This run uses the ASAP7 PDK with modified .lib files. The gates' delay, capacitance and power values were changed, so the results differ from those of the original ASAP7. The other PDK files (.lef, .gds, wire RC) are unchanged.

## src/rtl/wb_bus_decoder.sv

```systemverilog
// Single-master Wishbone decoder: registers each request, steers it to the ROM, RAM or IO
// slave by address window, and routes ack/err/read data back, adding decode-miss and timeout errors.
module wb_bus_decoder #(
  parameter logic [63:0] S0_BASE = 64'h0000_8000_0000_0000,
  parameter logic [63:0] S0_MASK = 64'hFFFF_FFFF_FFFF_0000,
  parameter logic [63:0] S1_BASE = 64'h0000_0000_0000_0000,
  parameter logic [63:0] S1_MASK = 64'hFFFF_FFFF_FFF0_0000,
  parameter logic [63:0] S2_BASE = 64'h0000_C000_0000_0000,
  parameter logic [63:0] S2_MASK = 64'hFFFF_FFFF_FFFF_F000,
  parameter int          TIMEOUT = 16
) (
  input  logic          clk_i,
  input  logic          rst_n_i,
  input  logic [63:0]   m_adr_i,
  input  logic [63:0]   m_dat_i,
  input  logic          m_we_i,
  input  logic [7:0]    m_sel_i,
  input  logic          m_stb_i,
  input  logic          m_cyc_i,
  output logic [63:0]   m_dat_o,
  output logic          m_ack_o,
  output logic          m_err_o,
  output logic [63:0]   s_adr_o,
  output logic [63:0]   s_dat_o,
  output logic          s_we_o,
  output logic [7:0]    s_sel_o,
  output logic [2:0]    s_cyc_o,
  output logic [2:0]    s_stb_o,
  input  logic [191:0]  s_dat_i,
  input  logic [2:0]    s_ack_i,
  input  logic [2:0]    s_err_i,
  output logic [1:0]    err_cause_o
);

  typedef enum logic [1:0] {IDLE, BUSY, RELEASE} state_t;

  localparam int CNT_W = (TIMEOUT > 1) ? $clog2(TIMEOUT) : 1;
  localparam logic [CNT_W-1:0] CNT_LAST = CNT_W'(TIMEOUT - 1);

  state_t           state_q, state_d;
  logic [1:0]       idx_q, idx_d;
  logic [CNT_W-1:0] cnt_q, cnt_d;
  logic [63:0]      mDat_q, mDat_d;
  logic             mAck_q, mAck_d;
  logic             mErr_q, mErr_d;
  logic [63:0]      sAdr_q, sAdr_d;
  logic [63:0]      sDat_q, sDat_d;
  logic             sWe_q, sWe_d;
  logic [7:0]       sSel_q, sSel_d;
  logic [1:0]       cause_q, cause_d;

  logic [2:0]       hit;
  logic             slvAck, slvErr, timeoutHit;
  logic [63:0]      slvRdata;
  logic [2:0]       stbVec;

  assign hit[0] = (m_adr_i & S0_MASK) == S0_BASE;
  assign hit[1] = (m_adr_i & S1_MASK) == S1_BASE;
  assign hit[2] = (m_adr_i & S2_MASK) == S2_BASE;

  assign timeoutHit = (TIMEOUT != 0) && (cnt_q == CNT_LAST);

  // Only the slave that owns the current transfer is listened to
  always_comb begin
    slvAck   = 1'b0;
    slvErr   = 1'b0;
    slvRdata = '0;
    case (idx_q)
      2'd0: begin slvAck = s_ack_i[0]; slvErr = s_err_i[0]; slvRdata = s_dat_i[63:0];    end
      2'd1: begin slvAck = s_ack_i[1]; slvErr = s_err_i[1]; slvRdata = s_dat_i[127:64];  end
      2'd2: begin slvAck = s_ack_i[2]; slvErr = s_err_i[2]; slvRdata = s_dat_i[191:128]; end
      default: ;
    endcase
  end

  always_comb begin
    state_d = state_q;
    idx_d   = idx_q;
    cnt_d   = cnt_q;
    mDat_d  = mDat_q;
    mAck_d  = 1'b0;
    mErr_d  = 1'b0;
    sAdr_d  = sAdr_q;
    sDat_d  = sDat_q;
    sWe_d   = sWe_q;
    sSel_d  = sSel_q;
    cause_d = cause_q;
    case (state_q)
      IDLE: begin
        if (m_cyc_i && m_stb_i) begin
          sAdr_d  = m_adr_i;
          sDat_d  = m_dat_i;
          sWe_d   = m_we_i;
          sSel_d  = m_sel_i;
          cause_d = 2'd0;
          cnt_d   = '0;
          if (hit[0]) begin
            idx_d   = 2'd0;
            state_d = BUSY;
          end else if (hit[1]) begin
            idx_d   = 2'd1;
            state_d = BUSY;
          end else if (hit[2]) begin
            idx_d   = 2'd2;
            state_d = BUSY;
          end else begin
            mErr_d  = 1'b1;
            cause_d = 2'd1;
            state_d = RELEASE;
          end
        end
      end
      // An abort by the master beats any response arriving in the same cycle
      BUSY: begin
        if (!m_cyc_i) begin
          state_d = IDLE;
        end else if (slvAck) begin
          mAck_d  = 1'b1;
          if (!sWe_q) mDat_d = slvRdata;
          state_d = RELEASE;
        end else if (slvErr) begin
          mErr_d  = 1'b1;
          cause_d = 2'd2;
          state_d = RELEASE;
        end else if (timeoutHit) begin
          mErr_d  = 1'b1;
          cause_d = 2'd3;
          state_d = RELEASE;
        end else begin
          cnt_d = cnt_q + CNT_W'(1);
        end
      end
      RELEASE: begin
        if (!m_stb_i) state_d = IDLE;
      end
      default: state_d = IDLE;
    endcase
  end

  always_ff @(posedge clk_i or negedge rst_n_i) begin
    if (!rst_n_i) begin
      state_q <= IDLE;
      idx_q   <= 2'd0;
      cnt_q   <= '0;
      mDat_q  <= '0;
      mAck_q  <= 1'b0;
      mErr_q  <= 1'b0;
      sAdr_q  <= '0;
      sDat_q  <= '0;
      sWe_q   <= 1'b0;
      sSel_q  <= '0;
      cause_q <= 2'd0;
    end else begin
      state_q <= state_d;
      idx_q   <= idx_d;
      cnt_q   <= cnt_d;
      mDat_q  <= mDat_d;
      mAck_q  <= mAck_d;
      mErr_q  <= mErr_d;
      sAdr_q  <= sAdr_d;
      sDat_q  <= sDat_d;
      sWe_q   <= sWe_d;
      sSel_q  <= sSel_d;
      cause_q <= cause_d;
    end
  end

  // Strobes are decoded straight from the state so reset kills them without waiting for a clock
  assign stbVec = (state_q == BUSY) ? (3'b001 << idx_q) : 3'b000;

  assign s_cyc_o     = stbVec;
  assign s_stb_o     = stbVec;
  assign m_dat_o     = mDat_q;
  assign m_ack_o     = mAck_q;
  assign m_err_o     = mErr_q;
  assign s_adr_o     = sAdr_q;
  assign s_dat_o     = sDat_q;
  assign s_we_o      = sWe_q;
  assign s_sel_o     = sSel_q;
  assign err_cause_o = cause_q;

endmodule

```

## config.mk

```make
export PLATFORM = asap7
export DESIGN_NAME = wb_bus_decoder
export DESIGN_NICKNAME = d
export VERILOG_FILES = /design/src/rtl/wb_bus_decoder.sv
export SDC_FILE = /design/constraint.sdc
export NUM_CORES = 1
export LEC_CHECK = 0
export BC_NLDM_LIB_FILES = /design/modified/asap7sc7p5t_AO_RVT_FF_nldm_211120.lib /design/modified/asap7sc7p5t_INVBUF_RVT_FF_nldm_220122.lib /design/modified/asap7sc7p5t_OA_RVT_FF_nldm_211120.lib /design/modified/asap7sc7p5t_SIMPLE_RVT_FF_nldm_211120.lib /design/modified/asap7sc7p5t_SEQ_RVT_FF_nldm_220123.lib
export BUFFER_PORTS_ARGS = -buffer_cell BUFx2_ASAP7_75t_R
export CAP_MARGIN = 20
export CORE_ASPECT_RATIO = 2
export CORE_MARGIN = 1.2
export CORE_UTILIZATION = 35
export CORNER = BC
export DETAILED_ROUTE_END_ITERATION = 16
export GPL_ROUTABILITY_DRIVEN = 0
export PLACE_DENSITY_LB_ADDON = 0.12
export SLEW_MARGIN = 20
export SYNTH_ARGS = -nofsm -noshare
export SYNTH_HDL_FRONTEND = slang
export SYNTH_SLANG_ARGS = --single-unit
```

## constraint.sdc

```tcl
# times in ps, capacitances in fF
create_clock -name clk_i -period 135 [get_ports clk_i]
set_input_delay 13.5 -clock clk_i [delete_from_list [all_inputs] [get_ports clk_i]]
set_output_delay 13.5 -clock clk_i [all_outputs]
set_load 2 [all_outputs]
```

## asap7_excerpts/config.mk

```make
# Some lines of asap7/config.mk
# The design's config.mk overrides what is set with ?=.
export DONT_USE_CELLS          = *x1p*_ASAP7* *xp*_ASAP7*
export DONT_USE_CELLS          += SDF* ICG*
export PLACE_DENSITY ?= 0.60
export MIN_ROUTING_LAYER       ?= M2
export MIN_CLK_ROUTING_LAYER   ?= M4
export MAX_ROUTING_LAYER       ?= M7
```

## asap7_excerpts/tech.lef

```lef
# Some lines of asap7/lef/asap7_tech_1x_201209.lef
LAYER M2
  TYPE ROUTING ;
  DIRECTION HORIZONTAL ;
  WIDTH 0.018 ;
  PITCH 0.045 0.036 ;
END M2
LAYER M3
  TYPE ROUTING ;
  DIRECTION VERTICAL ;
  PITCH 0.036 ;
  WIDTH 0.018 ;
END M3
LAYER M4
  TYPE ROUTING ;
  DIRECTION HORIZONTAL ;
  PITCH 0.048 ;
  WIDTH 0.024 ;
END M4
LAYER M5
  TYPE ROUTING ;
  DIRECTION VERTICAL ;
  PITCH 0.048 ;
  WIDTH 0.024 ;
END M5
LAYER M6
  TYPE ROUTING ;
  DIRECTION HORIZONTAL ;
  PITCH 0.064 ;
  WIDTH 0.032 ;
END M6
LAYER M7
  TYPE ROUTING ;
  DIRECTION VERTICAL ;
  PITCH 0.064 ;
  WIDTH 0.032 ;
  TYPE ROUTING ;
  DIRECTION VERTICAL ;
END M7
# Some lines of asap7/lef/asap7sc7p5t_28_R_1x_220121a.lef
SITE asap7sc7p5t
  CLASS CORE ;
  SIZE 0.054 BY 0.270 ;
END asap7sc7p5t
```

## asap7_excerpts/setRC.tcl

```tcl
# Some lines of asap7/setRC.tcl
# Resistance in kohm and capacitance in fF, per um of wire. Final timing uses extracted values instead.
set_layer_rc -layer M2 -resistance 4.62311E-02 -capacitance 1.84542E-01
set_layer_rc -layer M3 -resistance 3.63251E-02 -capacitance 1.53955E-01
set_layer_rc -layer M4 -resistance 2.03083E-02 -capacitance 1.89434E-01
set_layer_rc -layer M5 -resistance 1.93005E-02 -capacitance 1.71593E-01
set_layer_rc -layer M6 -resistance 1.18619E-02 -capacitance 1.76146E-01
set_layer_rc -layer M7 -resistance 1.25311E-02 -capacitance 1.47030E-01
set_wire_rc -signal -resistance 3.23151E-02 -capacitance 1.73323E-01
set_wire_rc -clock -resistance 5.13971E-02 -capacitance 1.44549E-01
```

## asap7_excerpts/modified/cells.lib

```liberty
/* Modified .lib (not the original ASAP7 values) */
/* Excerpt of the modified library that the flow read. Cells: for some kinds of gate, the type with
   the most instances after synthesis of the first run. It also covers part of the worst setup path
   after layout of the first run. Delay tables are given for some arcs of that path, cut to the rows
   and columns near its slews and loads. Of an arc's conditions, only those that set its delay on
   the path are kept. Further tables are examples, with their first few index points only. All files
   have the units and conditions of the first. Other cells, attributes and tables are omitted. */
/* /design/modified/asap7sc7p5t_AO_RVT_FF_nldm_211120.lib (modified) */
library (asap7sc7p5t_AO_RVT_FF_nldm_211120) {
  delay_model : table_lookup;
  capacitive_load_unit (1,ff);
  leakage_power_unit : "1pW";
  time_unit : "1ps";
  voltage_unit : "1V";
  nom_voltage : 0.77;
  lu_table_template (delay_template_7x7_x1) {
    variable_1 : input_net_transition;
    variable_2 : total_output_net_capacitance;
  }
  power_lut_template (power_template_7x7_x1) {
    variable_1 : input_transition_time;
    variable_2 : total_output_net_capacitance;
  }
  cell (AO21x1_ASAP7_75t_R) {
    area : 0.08748;
    leakage_power () {
      value : 155.829;
    }
    pin (Y) {
      direction : output;
      function : "(A1 * A2) + (B)";
      timing () {
        related_pin : "A2";
        timing_sense : positive_unate;
        timing_type : combinational;
        cell_rise (delay_template_7x7_x1) {
          index_1 ("40, 80");
          index_2 ("0.72, 1.44");
          values ( \
            "14.3549, 16.1332", \
            "17.1647, 18.9759" \
          );
        }
      }
      internal_power () {
        related_pin : "B";
        when : "(!A1 * !A2)";
        rise_power (power_template_7x7_x1) {
          index_1 ("5, 10");
          index_2 ("0.72, 1.44, 2.88");
          values ( \
            "0.130791, 0.136944, 0.14228", \
            "0.124511, 0.129574, 0.135097" \
          );
        }
      }
    }
    pin (A1) {
      direction : input;
      capacitance : 0.607608;
      rise_capacitance : 0.607608;
      fall_capacitance : 0.599365;
    }
    pin (A2) {
      direction : input;
      capacitance : 0.62149;
      rise_capacitance : 0.62149;
      fall_capacitance : 0.621321;
    }
    pin (B) {
      direction : input;
      capacitance : 0.621774;
      rise_capacitance : 0.614282;
      fall_capacitance : 0.621774;
    }
  }
}
/* /design/modified/asap7sc7p5t_INVBUF_RVT_FF_nldm_220122.lib (modified) */
library (asap7sc7p5t_INVBUF_RVT_FF_nldm_211120) {
  lu_table_template (delay_template_7x7_x1) {
    variable_1 : input_net_transition;
    variable_2 : total_output_net_capacitance;
  }
  cell (BUFx12f_ASAP7_75t_R) {
    area : 0.26244;
    pin (Y) {
      direction : output;
      function : "A";
      timing () {
        related_pin : "A";
        timing_sense : positive_unate;
        timing_type : combinational;
        cell_rise (delay_template_7x7_x1) {
          index_1 ("5, 10");
          index_2 ("11.52, 23.04, 46.08, 92.16");
          values ( \
            "9.81281, 12.1275, 16.339, 24.4588", \
            "10.9047, 13.2174, 17.433, 25.5569" \
          );
        }
      }
    }
    pin (A) {
      direction : input;
      capacitance : 1.71715;
      rise_capacitance : 1.71715;
      fall_capacitance : 1.71396;
    }
  }
  cell (BUFx2_ASAP7_75t_R) {
    area : 0.0729;
    leakage_power () {
      value : 113.942;
    }
    pin (Y) {
      direction : output;
      function : "A";
    }
    pin (A) {
      direction : input;
      capacitance : 0.380848;
      rise_capacitance : 0.380848;
      fall_capacitance : 0.380626;
    }
  }
  cell (BUFx6f_ASAP7_75t_R) {
    area : 0.1458;
    pin (Y) {
      direction : output;
      function : "A";
      timing () {
        related_pin : "A";
        timing_sense : positive_unate;
        timing_type : combinational;
        cell_rise (delay_template_7x7_x1) {
          index_1 ("5, 10");
          index_2 ("2.88, 5.76, 11.52");
          values ( \
            "8.04931, 9.27238, 11.3874", \
            "9.18374, 10.4006, 12.4973" \
          );
        }
      }
    }
    pin (A) {
      direction : input;
      capacitance : 0.879886;
      rise_capacitance : 0.879886;
      fall_capacitance : 0.877549;
    }
  }
  cell (INVx1_ASAP7_75t_R) {
    area : 0.04374;
    leakage_power () {
      value : 51.2074;
    }
    pin (Y) {
      direction : output;
      function : "!A";
    }
    pin (A) {
      direction : input;
      capacitance : 0.451253;
      rise_capacitance : 0.451227;
      fall_capacitance : 0.451253;
    }
  }
  cell (INVx3_ASAP7_75t_R) {
    area : 0.0729;
    pin (Y) {
      direction : output;
      function : "!A";
      timing () {
        related_pin : "A";
        timing_sense : negative_unate;
        timing_type : combinational;
        cell_rise (delay_template_7x7_x1) {
          index_1 ("5, 10, 20");
          index_2 ("1.44, 2.88, 5.76");
          values ( \
            "2.73063, 3.56017, 5.19052", \
            "3.48001, 4.56366, 6.27061", \
            "4.55034, 5.96655, 8.20569" \
          );
        }
      }
    }
    pin (A) {
      direction : input;
      capacitance : 1.29324;
      rise_capacitance : 1.29272;
      fall_capacitance : 1.29324;
    }
  }
}
/* /design/modified/asap7sc7p5t_OA_RVT_FF_nldm_211120.lib (modified) */
library (asap7sc7p5t_OA_RVT_FF_nldm_211120) {
  lu_table_template (delay_template_7x7_x1) {
    variable_1 : input_net_transition;
    variable_2 : total_output_net_capacitance;
  }
  cell (OA21x2_ASAP7_75t_R) {
    area : 0.10206;
    leakage_power () {
      value : 124.313;
    }
    pin (Y) {
      direction : output;
      function : "(A1 * B) + (A2 * B)";
      timing () {
        related_pin : "B";
        timing_sense : positive_unate;
        timing_type : combinational;
        when : "(A1 * !A2)";
        cell_rise (delay_template_7x7_x1) {
          index_1 ("5, 10, 20");
          index_2 ("1.44, 2.88, 5.76");
          values ( \
            "12.1654, 14.0786, 17.3627", \
            "12.854, 14.766, 18.0502", \
            "14.1987, 16.108, 19.3948" \
          );
        }
      }
    }
    pin (A1) {
      direction : input;
      capacitance : 0.593623;
      rise_capacitance : 0.585715;
      fall_capacitance : 0.593623;
    }
    pin (A2) {
      direction : input;
      capacitance : 0.62255;
      rise_capacitance : 0.62255;
      fall_capacitance : 0.622484;
    }
    pin (B) {
      direction : input;
      capacitance : 0.610868;
      rise_capacitance : 0.610868;
      fall_capacitance : 0.604082;
    }
  }
}
/* /design/modified/asap7sc7p5t_SIMPLE_RVT_FF_nldm_211120.lib (modified) */
library (asap7sc7p5t_SIMPLE_RVT_FF_nldm_250407) {
  lu_table_template (delay_template_7x7) {
    variable_1 : input_net_transition;
    variable_2 : total_output_net_capacitance;
  }
  power_lut_template (power_template_7x7) {
    variable_1 : input_transition_time;
    variable_2 : total_output_net_capacitance;
  }
  cell (AND2x2_ASAP7_75t_R) {
    area : 0.08748;
    cell_leakage_power : 134.343;
    leakage_power () {
      value : 134.343;
    }
    pin (Y) {
      direction : output;
      function : "(A * B)";
      timing () {
        related_pin : "A";
        timing_sense : positive_unate;
        timing_type : combinational;
        cell_rise (delay_template_7x7) {
          index_1 ("5, 10, 20");
          index_2 ("1.44, 2.88, 5.76");
          values ( \
            "7.6231, 8.9284, 11.1801", \
            "8.13192, 9.43597, 11.6847", \
            "9.03999, 10.351, 12.6063" \
          );
        }
      }
      internal_power () {
        related_pin : "B";
        rise_power (power_template_7x7) {
          index_1 ("5, 10");
          index_2 ("1.44, 2.88, 5.76");
          values ( \
            "0.727617, 0.751915, 0.775302", \
            "0.716615, 0.737853, 0.763607" \
          );
        }
      }
    }
    pin (A) {
      direction : input;
      capacitance : 0.508974;
      rise_capacitance : 0.508974;
      fall_capacitance : 0.498812;
    }
    pin (B) {
      direction : input;
      capacitance : 0.51931;
      rise_capacitance : 0.518525;
      fall_capacitance : 0.51931;
    }
  }
  cell (NAND2x1_ASAP7_75t_R) {
    area : 0.08748;
    cell_leakage_power : 89.0878;
    leakage_power () {
      value : 89.0878;
    }
    pin (Y) {
      direction : output;
      function : "(!A) + (!B)";
      timing () {
        related_pin : "A";
        timing_sense : negative_unate;
        timing_type : combinational;
        cell_rise (delay_template_7x7) {
          index_1 ("5, 10, 20");
          index_2 ("0.72, 1.44, 2.88");
          values ( \
            "6.82435, 8.58634, 12.0114", \
            "8.2667, 10.0392, 13.4876", \
            "10.819, 12.928, 16.5123" \
          );
        }
      }
    }
    pin (A) {
      direction : input;
      capacitance : 0.722917;
      rise_capacitance : 0.722917;
      fall_capacitance : 0.700358;
    }
    pin (B) {
      direction : input;
      capacitance : 0.723969;
      rise_capacitance : 0.72289;
      fall_capacitance : 0.723969;
    }
  }
  cell (NOR2x1_ASAP7_75t_R) {
    area : 0.08748;
    cell_leakage_power : 48.1665;
    leakage_power () {
      value : 48.1665;
    }
    pin (Y) {
      direction : output;
      function : "(!A * !B)";
      timing () {
        related_pin : "A";
        timing_sense : negative_unate;
        timing_type : combinational;
        cell_rise (delay_template_7x7) {
          index_1 ("5, 10");
          index_2 ("0.72, 1.44");
          values ( \
            "3.63815, 4.65107", \
            "4.29164, 5.33689" \
          );
        }
      }
    }
    pin (A) {
      direction : input;
      capacitance : 0.980496;
      rise_capacitance : 0.947475;
      fall_capacitance : 0.980496;
    }
    pin (B) {
      direction : input;
      capacitance : 0.993771;
      rise_capacitance : 0.993771;
      fall_capacitance : 0.992007;
    }
  }
  cell (OR4x1_ASAP7_75t_R) {
    area : 0.10206;
    cell_leakage_power : 62.144;
    leakage_power () {
      value : 62.144;
    }
    pin (Y) {
      direction : output;
      function : "(A) + (B) + (C) + (D)";
      timing () {
        related_pin : "A";
        timing_sense : positive_unate;
        timing_type : combinational;
        cell_rise (delay_template_7x7) {
          index_1 ("5, 10");
          index_2 ("0.72, 1.44");
          values ( \
            "5.53801, 6.68146", \
            "6.32929, 7.47412" \
          );
        }
      }
    }
    pin (A) {
      direction : input;
      capacitance : 0.427005;
      rise_capacitance : 0.427005;
      fall_capacitance : 0.425997;
    }
    pin (B) {
      direction : input;
      capacitance : 0.398869;
      rise_capacitance : 0.391394;
      fall_capacitance : 0.398869;
    }
    pin (C) {
      direction : input;
      capacitance : 0.398017;
      rise_capacitance : 0.389783;
      fall_capacitance : 0.398017;
    }
    pin (D) {
      direction : input;
      capacitance : 0.409788;
      rise_capacitance : 0.400836;
      fall_capacitance : 0.409788;
    }
  }
  cell (TIEHIx1_ASAP7_75t_R) {
    area : 0.04374;
    cell_leakage_power : 1.22808;
    leakage_power () {
      value : 1.22808;
    }
    pin (H) {
      direction : output;
      function : "1";
    }
  }
}
/* /design/modified/asap7sc7p5t_SEQ_RVT_FF_nldm_220123.lib (modified) */
library (asap7sc7p5t_SEQ_RVT_FF_nldm_220123) {
  lu_table_template (delay_template_7x7) {
    variable_1 : input_net_transition;
    variable_2 : total_output_net_capacitance;
  }
  power_lut_template (passive_power_template_7x1) {
    variable_1 : input_transition_time;
  }
  cell (DFFASRHQNx1_ASAP7_75t_R) {
    area : 0.37908;
    leakage_power () {
      value : 284.1;
    }
    pin (QN) {
      direction : output;
      function : "IQN";
      timing () {
        related_pin : "CLK";
        timing_sense : non_unate;
        timing_type : rising_edge;
        cell_fall (delay_template_7x7) {
          index_1 ("5, 10, 20");
          index_2 ("0.72, 1.44");
          values ( \
            "30.6788, 33.9702", \
            "31.9659, 35.2614", \
            "34.3197, 37.6101" \
          );
        }
      }
    }
    pin (CLK) {
      direction : input;
      capacitance : 0.372332;
      rise_capacitance : 0.372332;
      fall_capacitance : 0.372189;
      internal_power () {
        when : "(!D * !RESETN * !SETN * !QN)";
        rise_power (passive_power_template_7x1) {
          index_1 ("5, 10");
          values ( \
            "0.364605, 0.359329" \
          );
        }
      }
    }
    pin (D) {
      direction : input;
      capacitance : 0.461337;
      rise_capacitance : 0.461337;
      fall_capacitance : 0.459178;
    }
    pin (RESETN) {
      direction : input;
      capacitance : 0.594153;
      rise_capacitance : 0.594153;
      fall_capacitance : 0.592224;
    }
    pin (SETN) {
      direction : input;
      capacitance : 0.8617;
      rise_capacitance : 0.859961;
      fall_capacitance : 0.8617;
    }
    ff (IQN,IQNN) {
      clear : "!SETN";
      clocked_on : "CLK";
      next_state : "!D";
      preset : "!RESETN";
    }
  }
}
```

The following results are with the modified .lib, not the original.
---- Use of the excerpt's cells after synthesis of the first run ----
instances and area
  library cell      number  area of all instances (sq um)
  INVx1             214     9.360
  DFFASRHQNx1       213     80.744
  AND2x2            209     18.283
  AO21x1            209     18.283
  OA21x2            67      6.838
  BUFx2             64      4.666
  OR4x1             13      1.327
  NOR2x1            5       0.437
  NAND2x1           3       0.262
  BUFx6f            2       0.292
  TIEHIx1           1       0.044
  other types (16)  115     14.434
  total             1115    154.971

---- Cell delays on the worst setup path of the routed design of the first run ----
Loads are pin plus wire capacitance. Wire resistance can move a delay away from a plain table lookup.
start of the path
  path type ............................... reg2reg
  clock arrival at the launching flip-flop .. 41.8 ps
arcs
  library cell  pins     edge in and out  input wire delay (ps)  input transition (ps)  fanout  load (fF)  arc delay (ps)  output arrival (ps)
  DFFASRHQNx1   CLK->QN  rise->fall       0.0                    8.6                    1       0.89       32.4            74.2
  BUFx6f        A->Y     fall->fall       0.0                    12.8                   4       5.20       11.1            85.3
  INVx3         A->Y     fall->rise       0.2                    5.9                    2       1.56       2.9             88.5
  BUFx6f        A->Y     rise->rise       0.1                    3.3                    2       3.07       7.6             96.2
  BUFx6f        A->Y     rise->rise       0.3                    4.8                    4       5.93       9.0             105.4
  BUFx12f       A->Y     rise->rise       1.3                    7.9                    30      24.21      9.2             116.0
  AO21x1        A2->Y    rise->rise       12.6                   40.8                   1       0.92       14.9            143.5
  AO221x1       B1->Y    rise->rise       0.1                    7.3                    1       0.77       13.7            157.3
  OA21x2        B->Y     rise->rise       0.1                    7.6                    1       0.52       11.3            168.6
end of the path
  arrival time ............................ 168.6 ps
  data required time ...................... 163.3 ps
  setup slack ............................. -5.3 ps

The following results are with the modified .lib, not the original.
==> impl_metrics.json, run 1 <==
{
  "synth_cells": 1115,
  "cp.arrival_ps": 169,
  "m2_usage_pct": 25.8,
  "port_buffers": 549,
  "tightestPinTransition_ps": 112,
  "fmax_mhz": 7130,
  "leakage_nw": 208,
  "die_x_um": 17.3,
  "grt_max_degree": 58,
  "p_per_area_nw_per_um2": 26500,
  "min_period_ps": 140,
  "synth-seq-cells": 213,
  "cp-end-kind": "register",
  "area_delta_synth_final_pct": 69.2,
  "hold_path.class": "in2reg",
  "coreArea_sq_um": 435,
  "dpl.hpwl_mm": 3.88,
  "die_y_um": 32.2,
  "busiest_layer": "M2",
  "multiInputGateArea_sq_um": 59.4,
  "placedCellCount": 2066,
  "numCtsBuffers": 14,
  "via_per_inst": 6.04,
  "post-route-drc-count": 0,
  "die_area_sq_um": 556,
  "ys_seq_area_share_pct": 52.1,
  "grt_pass1_wl_mm": 8.10,
  "cts_sinks": 213,
  "drive_gt1_share_pct": 60.8,
  "dr.first_iter.drc_count": 284,
  "design_area_sq_um": 262,
  "vdd_drop_max_mv": 14.2,
  "final_net_count": 2764,
  "antenna_left": 0,
  "path_class": "reg2reg",
  "rsz0062_at_grt": "true",
  "maxSlewViolCount": 0,
  "cts_buffer_depth": 3,
  "tritoncts": "built",
  "grt_pass1_vias": 14600,
  "m3_usage_pct": 21.7,
  "hold_violations": 0,
  "worstHoldPathCells": 5,
  "wl_mm": 5.51,
  "post_drt_wl_per_cell_um": 2.08,
  "maxSlewHeadroom_pct": 65.0,
  "syn_avg_cell_area_sq_um": 0.139,
  "synthDistinctLibCells": 27,
  "most-common-layout-cells": "BUFx2 (1085), INVx1 (214), DFFASRHQNx1 (213), TIEHIx1 (213), AO21x1 (209)",
  "grt_overflow": 0,
  "placementRows": 109,
  "final_common_cell": "BUFx2",
  "n_fill_cell": 2263,
  "worstRegToRegCells": 8,
  "synthesis.area_sq_um": 155,
  "finalSetupViolCount": 67,
  "cts-root-buf": "BUFx8",
  "grt.total_usage_pct": 11.3,
  "fin_tns_setup_ps": -179,
  "yosysWarnings": 1,
  "io_pins": 550,
  "htree_levels": 1,
  "clk_pin_slew_worst_paths_ps": 10,
  "critical_path_required_ps": 163,
  "crit_path_max_fanout": 30,
  "layout_setup_ws_ps": -5.31,
  "cap_violations": 0,
  "crit_path_start_kind": "register",
  "holdWs_ps": 1.46,
  "stdcell_count": 2651,
  "placed_cell_area_sq_um": 212,
  "num_vias": 16000,
  "outcome": "complete, but fails checks",
  "finalClockSkew_ps": 4.16,
  "violations": "setup timing",
  "num_antenna_cells": 0,
  "start_util_pct": 35.6,
  "regArea_sq_um": 80.7,
  "use_m4_pct": 6.19,
  "insertion_delay_ps": 42,
  "dr.pass1.iters": 4,
  "post-route-period-util_pct": 104
}
==> repair_timing <==
item                                    in CTS  in global routing
pin swaps                                   14                  8
hold endpoints to repair                   334                 76
hold buffers                               422                118
gates resized for setup                     38                 22
setup buffers                                9                  2
gates cloned                                 8                  3
endpoints found under the setup margin      78                168
==> registers in the layout, summed over array words and instances (netlist names) <==
name,flops
cnt_q,4
err_cause_o,2
idx_q,2
m_ack_o,1
m_dat_o,64
m_err_o,1
s_adr_o,64
s_dat_o,64
s_sel_o,8
s_we_o,1
state_q,2
==> final cells by class <==
cell class                 count  area share, %
timing repair buffer        1162           34.8
sequential                   213           30.8
multi-input combinational    606           22.7
inverter                     215           3.60
tie                          213           3.55
tap                          218           2.42
clock buffer                  21           2.02
clock inverter                 3         0.0834
==> worst max-delay path, cell delays in order (launching register included) <==
cell	delay [ps]
DFFASRHQNx1	32
BUFx6f	11
INVx3	3
BUFx6f	8
BUFx6f	9
BUFx12f	9
AO21x1	15
AO221x1	14
OA21x2	11
==> through the flow <==
stage | total power, mW | util, % | setup slack, ps
detailed placement | 4.23 | 48.7 | -6.79
global route | 7.15 | 60.2 | -12.5
CTS | 6.87 | 57.8 | -4.13
finish | 6.96 | 60.2 | -5.31
floorplan | 3.30 | - | 3.97
global placement | 4.23 | 48.7 | -5.46
==> final timing paths <==
path                             startpoint           to  slack [ps]
worst max-delay path               idx_q[0]  m_dat_o[48]          -5
min in group asynchronous           rst_n_i  m_dat_o[50]           9
worst min-delay path            m_adr_i[62]  s_adr_o[62]           1
worst min register to register     cnt_q[3]     cnt_q[3]          33
worst max register to register     idx_q[0]  m_dat_o[48]          -5
max in group asynchronous           rst_n_i  m_dat_o[11]          68
==> report_power, final <==
group	total (mW)	leakage, nW	internal [mW]	switching [mW]
registers	2.40	34.6	2.33	0.0696
clock network	2.29	7.01	1.60	0.688
logic	2.27	166	1.44	0.822
total	6.96	208	5.38	1.58
==> cell usage after synthesis <==
cell type	n	area share, %
OR2x2	4	0.23
AO221x1	66	6.2
DFFASRHQNx1	213	52
NOR2x1	5	0.28
AOI21x1	1	0.075
OR4x1	13	0.86
AO21x1	209	12
INVx1	214	6.0
OAI21x1	4	0.30
OR5x1	4	0.30
BUFx3	15	0.85
AND2x4	1	0.094
NAND2x1	3	0.17
AND3x1	6	0.34
AND4x1	1	0.066
OA211x2	1	0.075
OR3x1	7	0.40
OA21x2	67	4.4
AO22x1	1	0.085
AND2x2	209	12
BUFx6f	2	0.19
AO32x1	1	0.075
TIEHIx1	1	0.028
AO22x2	1	0.094
BUFx2	64	3.0
INVx2	1	0.038
AOI22x1	1	0.094
==> metal layers <==
layer | up-vias | wire length [um]
M6 | 0 | 0
M5 | 0 | 164
M2 | 8467 | 1950
M3 | 1369 | 2490
M4 | 165 | 910
M1 | 6006 | -
M7 | - | 0
==> logic make-up (layout without fill, tap and decap cells) <==
kind of cell,after synthesis,count (layout),share of synthesized area [%]
buffers and inverters,296,1401,10.1
flip-flops,213,213,52.1
other,1,213,0.0282
AO/OA/AOI/OAI,352,352,23.2
AND/OR/NAND/NOR,253,254,14.5
Note: power is estimated with default switching activity, not from simulation.
==> run 2, diff against run 1 <==
--- a/config.mk
+++ b/config.mk
@@ -8,13 +8,16 @@
 export BC_NLDM_LIB_FILES = /design/modified/asap7sc7p5t_AO_RVT_FF_nldm_211120.lib /design/modified/asap7sc7p5t_INVBUF_RVT_FF_nldm_220122.lib /design/modified/asap7sc7p5t_OA_RVT_FF_nldm_211120.lib /design/modified/asap7sc7p5t_SIMPLE_RVT_FF_nldm_211120.lib /design/modified/asap7sc7p5t_SEQ_RVT_FF_nldm_220123.lib
 export BUFFER_PORTS_ARGS = -buffer_cell BUFx2_ASAP7_75t_R
 export CAP_MARGIN = 20
+export CELL_PAD_IN_SITES_DETAIL_PLACEMENT = 1
+export CELL_PAD_IN_SITES_GLOBAL_PLACEMENT = 2
 export CORE_ASPECT_RATIO = 2
 export CORE_MARGIN = 1.2
-export CORE_UTILIZATION = 35
+export CORE_UTILIZATION = 27
 export CORNER = BC
 export DETAILED_ROUTE_END_ITERATION = 16
 export GPL_ROUTABILITY_DRIVEN = 0
 export PLACE_DENSITY_LB_ADDON = 0.12
+export SKIP_CTS_REPAIR_TIMING = 1
 export SLEW_MARGIN = 20
 export SYNTH_ARGS = -nofsm -noshare
 export SYNTH_HDL_FRONTEND = slang
The following results are with the modified .lib, not the original.
==> run 2 against run 1 <==
  * The flow finishes with violations (hold timing, setup timing)
  * Clock-buffer cell count grew 1
  * Clock skew down 0.33 ps
  * Clock power rose by 9.6%
  * Non-clock buffer count shrank 131
  * Cell area fell by 3.7%
  * Die area rose by 26%
  * First-iteration DRC count shrank 16%
  * Sequential power is essentially flat
  * Worst setup slack worse by 1.5 ps
==> impl_metrics.json, run 2 (synthesis gave the netlist of run 1 again) <==
{
  "outcome": "complete, but fails checks",
  "violations": "hold timing, setup timing",
  "cp.arrival_ps": 172,
  "hold_start": "m_cyc_i",
  "tightestPinTransition_ps": 86.3,
  "fin_tns_setup_ps": -372,
  "multiInputGateArea_sq_um": 59.1,
  "min_period_ps": 142,
  "tritoncts": "built",
  "placementRows": 124,
  "crit_start": "state_q[1]",
  "r2r-end": "s_dat_o[63]",
  "cp-endpoint": "s_dat_o[63]",
  "critical_path_required_ps": 165,
  "wl_mm": 6.04,
  "cts_buffer_depth": 3,
  "grt_overflow": 0,
  "most-common-layout-cells": "BUFx2 (971), INVx1 (214), DFFASRHQNx1 (213), TIEHIx1 (213), AO21x1 (209)",
  "crit_path_max_fanout": 50,
  "area_delta_synth_final_pct": 63.0,
  "start_util_pct": 27.5,
  "antenna_left": 0,
  "finalSetupViolCount": 96,
  "r2r_slack_ps": -7,
  "via_per_inst": 5.99,
  "dr.pass1.iters": 4,
  "grt.total_usage_pct": 9.27,
  "post_drt_wl_per_cell_um": 2.37,
  "post-route-period-util_pct": 105,
  "insertion_delay_ps": 43,
  "clk_pin_slew_worst_paths_ps": 11,
  "regArea_sq_um": 80.7,
  "numCtsBuffers": 15,
  "rsz0062_at_grt": "true",
  "pre_cts_ws_ps": -14.0,
  "die_y_um": 36.3,
  "cp-end-kind": "register",
  "grt_pass1_vias": 12700,
  "p_per_area_nw_per_um2": 28000,
  "path_class": "reg2reg",
  "htree_levels": 1,
  "hold_path.class": "in2reg",
  "drive_gt1_share_pct": 58.5,
  "final_common_cell": "BUFx2",
  "cts_sinks": 213,
  "finalClockSkew_ps": 3.83,
  "io_pins": 550,
  "die_x_um": 19.3,
  "leakage_nw": 196,
  "die_area_sq_um": 702,
  "grt_max_degree": 57,
  "cts-root-buf": "BUFx8",
  "layout_setup_ws_ps": -6.76,
  "fmax_mhz": 7050,
  "num_vias": 15300,
  "dpl.hpwl_mm": 4.45,
  "crit_path_start_kind": "register",
  "dr.first_iter.drc_count": 238,
  "holdWs_ps": -10.9,
  "num_antenna_cells": 0,
  "final_net_count": 2633,
  "coreArea_sq_um": 564,
  "maxSlewHeadroom_pct": 73.0,
  "cap_violations": 0,
  "r2r-start": "state_q[1]",
  "hold_violations": 70,
  "maxSlewViolCount": 0,
  "n_fill_cell": 4042,
  "post-route-drc-count": 0,
  "worstRegToRegCells": 4,
  "port_buffers": 549,
  "vdd_drop_max_mv": 10.6,
  "postLayoutCoreUtil_pct": 44.8,
  "grt_pass1_wl_mm": 8.02
}
## run 2: changes by cell type in the layout (fill, tap and decap cells not counted), moves of 2 or more
cell | previous run | this run
AND2x2 | 206 | 208
BUFx6f | 64 | 54
AND2x4 | 4 | 2
INVx3 | 4 | 2
BUFx4f | 4 | 2
BUFx8 | 3 | 5
BUFx2 | 1085 | 971
BUFx12f | 9 | 4
BUFx4 | 3 | 1
## run 2: worst min path at each step
| stage | to | slack, ps | depth (start not counted) |
|---|---|---|---|
| 2_1_floorplan | cnt_q[0] | -0.7 | 0 |
| 3_3_place_gp | s_adr_o[53] | 18 | 1 |
| 3_5_place_dp | s_adr_o[53] | 18 | 1 |
| 4_1_cts | s_adr_o[53] | -29 | 1 |
| 5_1_grt | m_dat_o[42] | -13 | 3 |
| 6_report | m_ack_o | -11 | 3 |
## run 2: layout make-up
class	instances	area share, %
repair buffers	1031	31.8
flip-flops and latches	213	32.0
clock inverters	4	0.266
tie cells	213	3.69
inverters	215	3.73
well taps	248	2.86
clock buffers	22	2.26
multi-input cells	605	23.4
## run 2: metrics by stage
stage | instance area (sq um) | total power, mW | hold slack (ps) | cells
after floorplan | 164 | 3.30 | -0.699 | 1327
after global placement | 212 | 4.24 | 17.9 | 2090
after detailed placement | 212 | 4.24 | 17.6 | 2090
after CTS | 218 | 6.78 | -29.1 | 2116
after global routing | 253 | 7.30 | -12.9 | 2551
final | 253 | 7.07 | -10.9 | 2551
## run 2: power breakdown
group	leakage [nW]	switching, mW	internal, mW	total [mW]
registers	34.6	0.0686	2.33	2.40
clock network	8.00	0.748	1.76	2.51
logic	153	0.808	1.34	2.15
## run 2: critical path, cell delays in order, from the launching register on
cell and delay [ps]:
DFFASRHQNx1 39, NAND2x1 19, OR2x6 12, BUFx6f 12, AO21x1 17
## run 2: layer usage
layer | vias up | track usage, % | routed length [um]
M3 | 1095 | 16.1 | 2610
M4 | 178 | 7.58 | 952
M7 | - | 0 | 0
M2 | 8268 | 20.0 | 2280
M1 | 5743 | - | -
M6 | 0 | 0 | 0
M5 | 0 | 2.59 | 201
==> run 3, diff against run 2 <==
--- a/config.mk
+++ b/config.mk
@@ -14,6 +14,7 @@
 export CORE_MARGIN = 1.2
 export CORE_UTILIZATION = 27
 export CORNER = BC
+export CTS_BUF_LIST = BUFx8_ASAP7_75t_R BUFx16f_ASAP7_75t_R
 export DETAILED_ROUTE_END_ITERATION = 16
 export GPL_ROUTABILITY_DRIVEN = 0
 export PLACE_DENSITY_LB_ADDON = 0.12
The following results are with the modified .lib, not the original.
==> run 3 against run 2 <==
  * The run still ends with hold timing, setup timing unresolved
  * Non-clock buffer count grew 1
  * Clock skew grew 0.17 ps
  * Clock-buffer cell count shrank 3
  * Routed wire length shrank 0.12%
  * Sequential share of layout area is essentially flat
  * Critical path type unchanged
  * Largest cell class unchanged
==> impl_metrics.json, run 3 (synthesis gave the netlist of run 1 again) <==
{
  "outcome": "complete, but fails checks",
  "violations": "hold timing, setup timing",
  "start_util_pct": 27.5,
  "vdd_drop_max_mv": 10.9,
  "post-route-period-util_pct": 105,
  "num_antenna_cells": 0,
  "crit_path_max_fanout": 10,
  "holdWs_ps": -10.8,
  "most-common-layout-cells": "BUFx2 (969), INVx1 (217), DFFASRHQNx1 (213), TIEHIx1 (213), AO21x1 (209)",
  "placementRows": 124,
  "dr.first_iter.drc_count": 238,
  "final_net_count": 2634,
  "grt_max_degree": 57,
  "worstRegToRegCells": 8,
  "cts-root-buf": "BUFx8",
  "cp_slowest_cell": "DFFASRHQNx1",
  "io_pins": 550,
  "max_stage_delay_ps": 32,
  "stdcell_count": 2552,
  "dr.pass1.iters": 4,
  "fmax_mhz": 7080,
  "wl_m2_mm": 2.27,
  "layout_setup_ws_ps": -6.22,
  "hold_path.class": "in2reg",
  "grt.total_usage_pct": 9.27,
  "drive_gt1_share_pct": 58.4,
  "final_common_cell": "BUFx2",
  "hold_end": "m_ack_o",
  "crit_path_start_kind": "register",
  "num_vias": 15300,
  "finalClockSkew_ps": 4.00,
  "maxSlewViolCount": 0,
  "hold_violations": 72,
  "grt_pass1_wl_mm": 8.02,
  "worstPathCellList": "BUFx6f -> AND2x4 -> AO21x1 -> AOI22x1 -> OR3x2 -> BUFx12f -> AO221x1 -> OA21x2",
  "cts_sinks": 213,
  "rsz0062_at_grt": "true",
  "worstHoldPathCells": 3,
  "critical_path_required_ps": 165,
  "cp.arrival_ps": 171,
  "dpl.hpwl_mm": 4.45,
  "grt_overflow": 0,
  "post_drt_wl_per_cell_um": 2.36,
  "die_area_sq_um": 702,
  "die_x_um": 19.3,
  "placedCellCount": 2090,
  "clk_pin_slew_worst_paths_ps": 8,
  "r2r-end": "m_dat_o[40]",
  "hold_start": "m_cyc_i",
  "antenna_left": 0,
  "die_y_um": 36.3,
  "maxSlewHeadroom_pct": 74.3,
  "htree_levels": 1,
  "tritoncts": "built",
  "design_area_sq_um": 252,
  "path_class": "reg2reg",
  "post-route-drc-count": 0,
  "insertion_delay_ps": 43,
  "p_per_area_nw_per_um2": 27700,
  "crit_buf_inv": 2,
  "port_buffers": 549,
  "finalSetupViolCount": 94,
  "placed_cell_area_sq_um": 212,
  "wl_m4_um": 943,
  "r2r_slack_ps": -6,
  "m3_length_mm": 2.61,
  "via_per_inst": 5.98,
  "wl_mm": 6.03,
  "grt_pass1_vias": 12700,
  "coreArea_sq_um": 564,
  "n_fill_cell": 4035,
  "min_period_ps": 141,
  "area_delta_synth_final_pct": 62.8,
  "cap_violations": 0,
  "numCtsBuffers": 15,
  "cts_buffer_depth": 3,
  "r2r-start": "idx_q[0]",
  "cp-end-kind": "register",
  "tightestPinTransition_ps": 82.2,
  "leakage_nw": 195,
  "crit_family": "compound AO/OA/AOI/OAI gates",
  "total_power_mw": 6.98
}
-- run 3: cell types whose count changed in the layout (fill, tap and decap cells not counted), sizes merged --
cell  delta
INV      +3
BUF      -2
-- run 3: per-layer routing --
layer	track usage, %	share of wire [%]
M5	2.62	3.4
M7	0	0
M6	0	0
M3	16.1	43
M4	7.56	16
M2	20.0	38
-- run 3: worst min-delay path, delay by kind of cell --
family	cells	cell delay (ps)
buffers and inverters	1	9
AND/OR/NAND/NOR	2	16
-- run 3: how the worst max path moves through the flow --
stage | from | endpoint | slack (ps) | depth (start not counted)
floorplan | idx_q[0] | m_dat_o[10] | 4 | 9
global placement | idx_q[0] | m_dat_o[22] | -11 | 7
detailed placement | idx_q[0] | m_dat_o[22] | -14 | 7
CTS | idx_q[0] | s_cyc_o[0] | -24 | 3
global route | state_q[1] | s_sel_o[1] | -9 | 4
finish | idx_q[0] | m_dat_o[40] | -6 | 8
-- run 3: through the flow --
stage / TNS (ps) / setup WS (ps) / util (%)
2_1_floorplan: 0 / 3.97 / -
3_3_place_gp: -564 / -11.5 / 37.6
3_5_place_dp: -766 / -14.0 / 37.6
4_1_cts: -1028 / -24.2 / 38.7
5_1_grt: -644 / -9.49 / 44.7
6_report: -363 / -6.22 / 44.7
-- run 3: report_power, final --
part	total [mW]	internal [mW]	switching (mW)
logic	2.15	1.34	0.806
clock network	2.43	1.68	0.750
registers	2.40	2.33	0.0690
total	6.98	5.36	1.63
-- run 3: area by class of cell --
class | instances | area [sq um] | area share (%)
multi-input combinational | 605 | 59.1 | 23.4
clock inverter | 7 | 0.802 | 0.318
sequential | 213 | 80.7 | 32.0
inverter | 215 | 9.42 | 3.73
timing repair buffer | 1032 | 80.4 | 31.9
clock buffer | 19 | 5.37 | 2.13
tap | 248 | 7.23 | 2.87
tie | 213 | 9.32 | 3.69
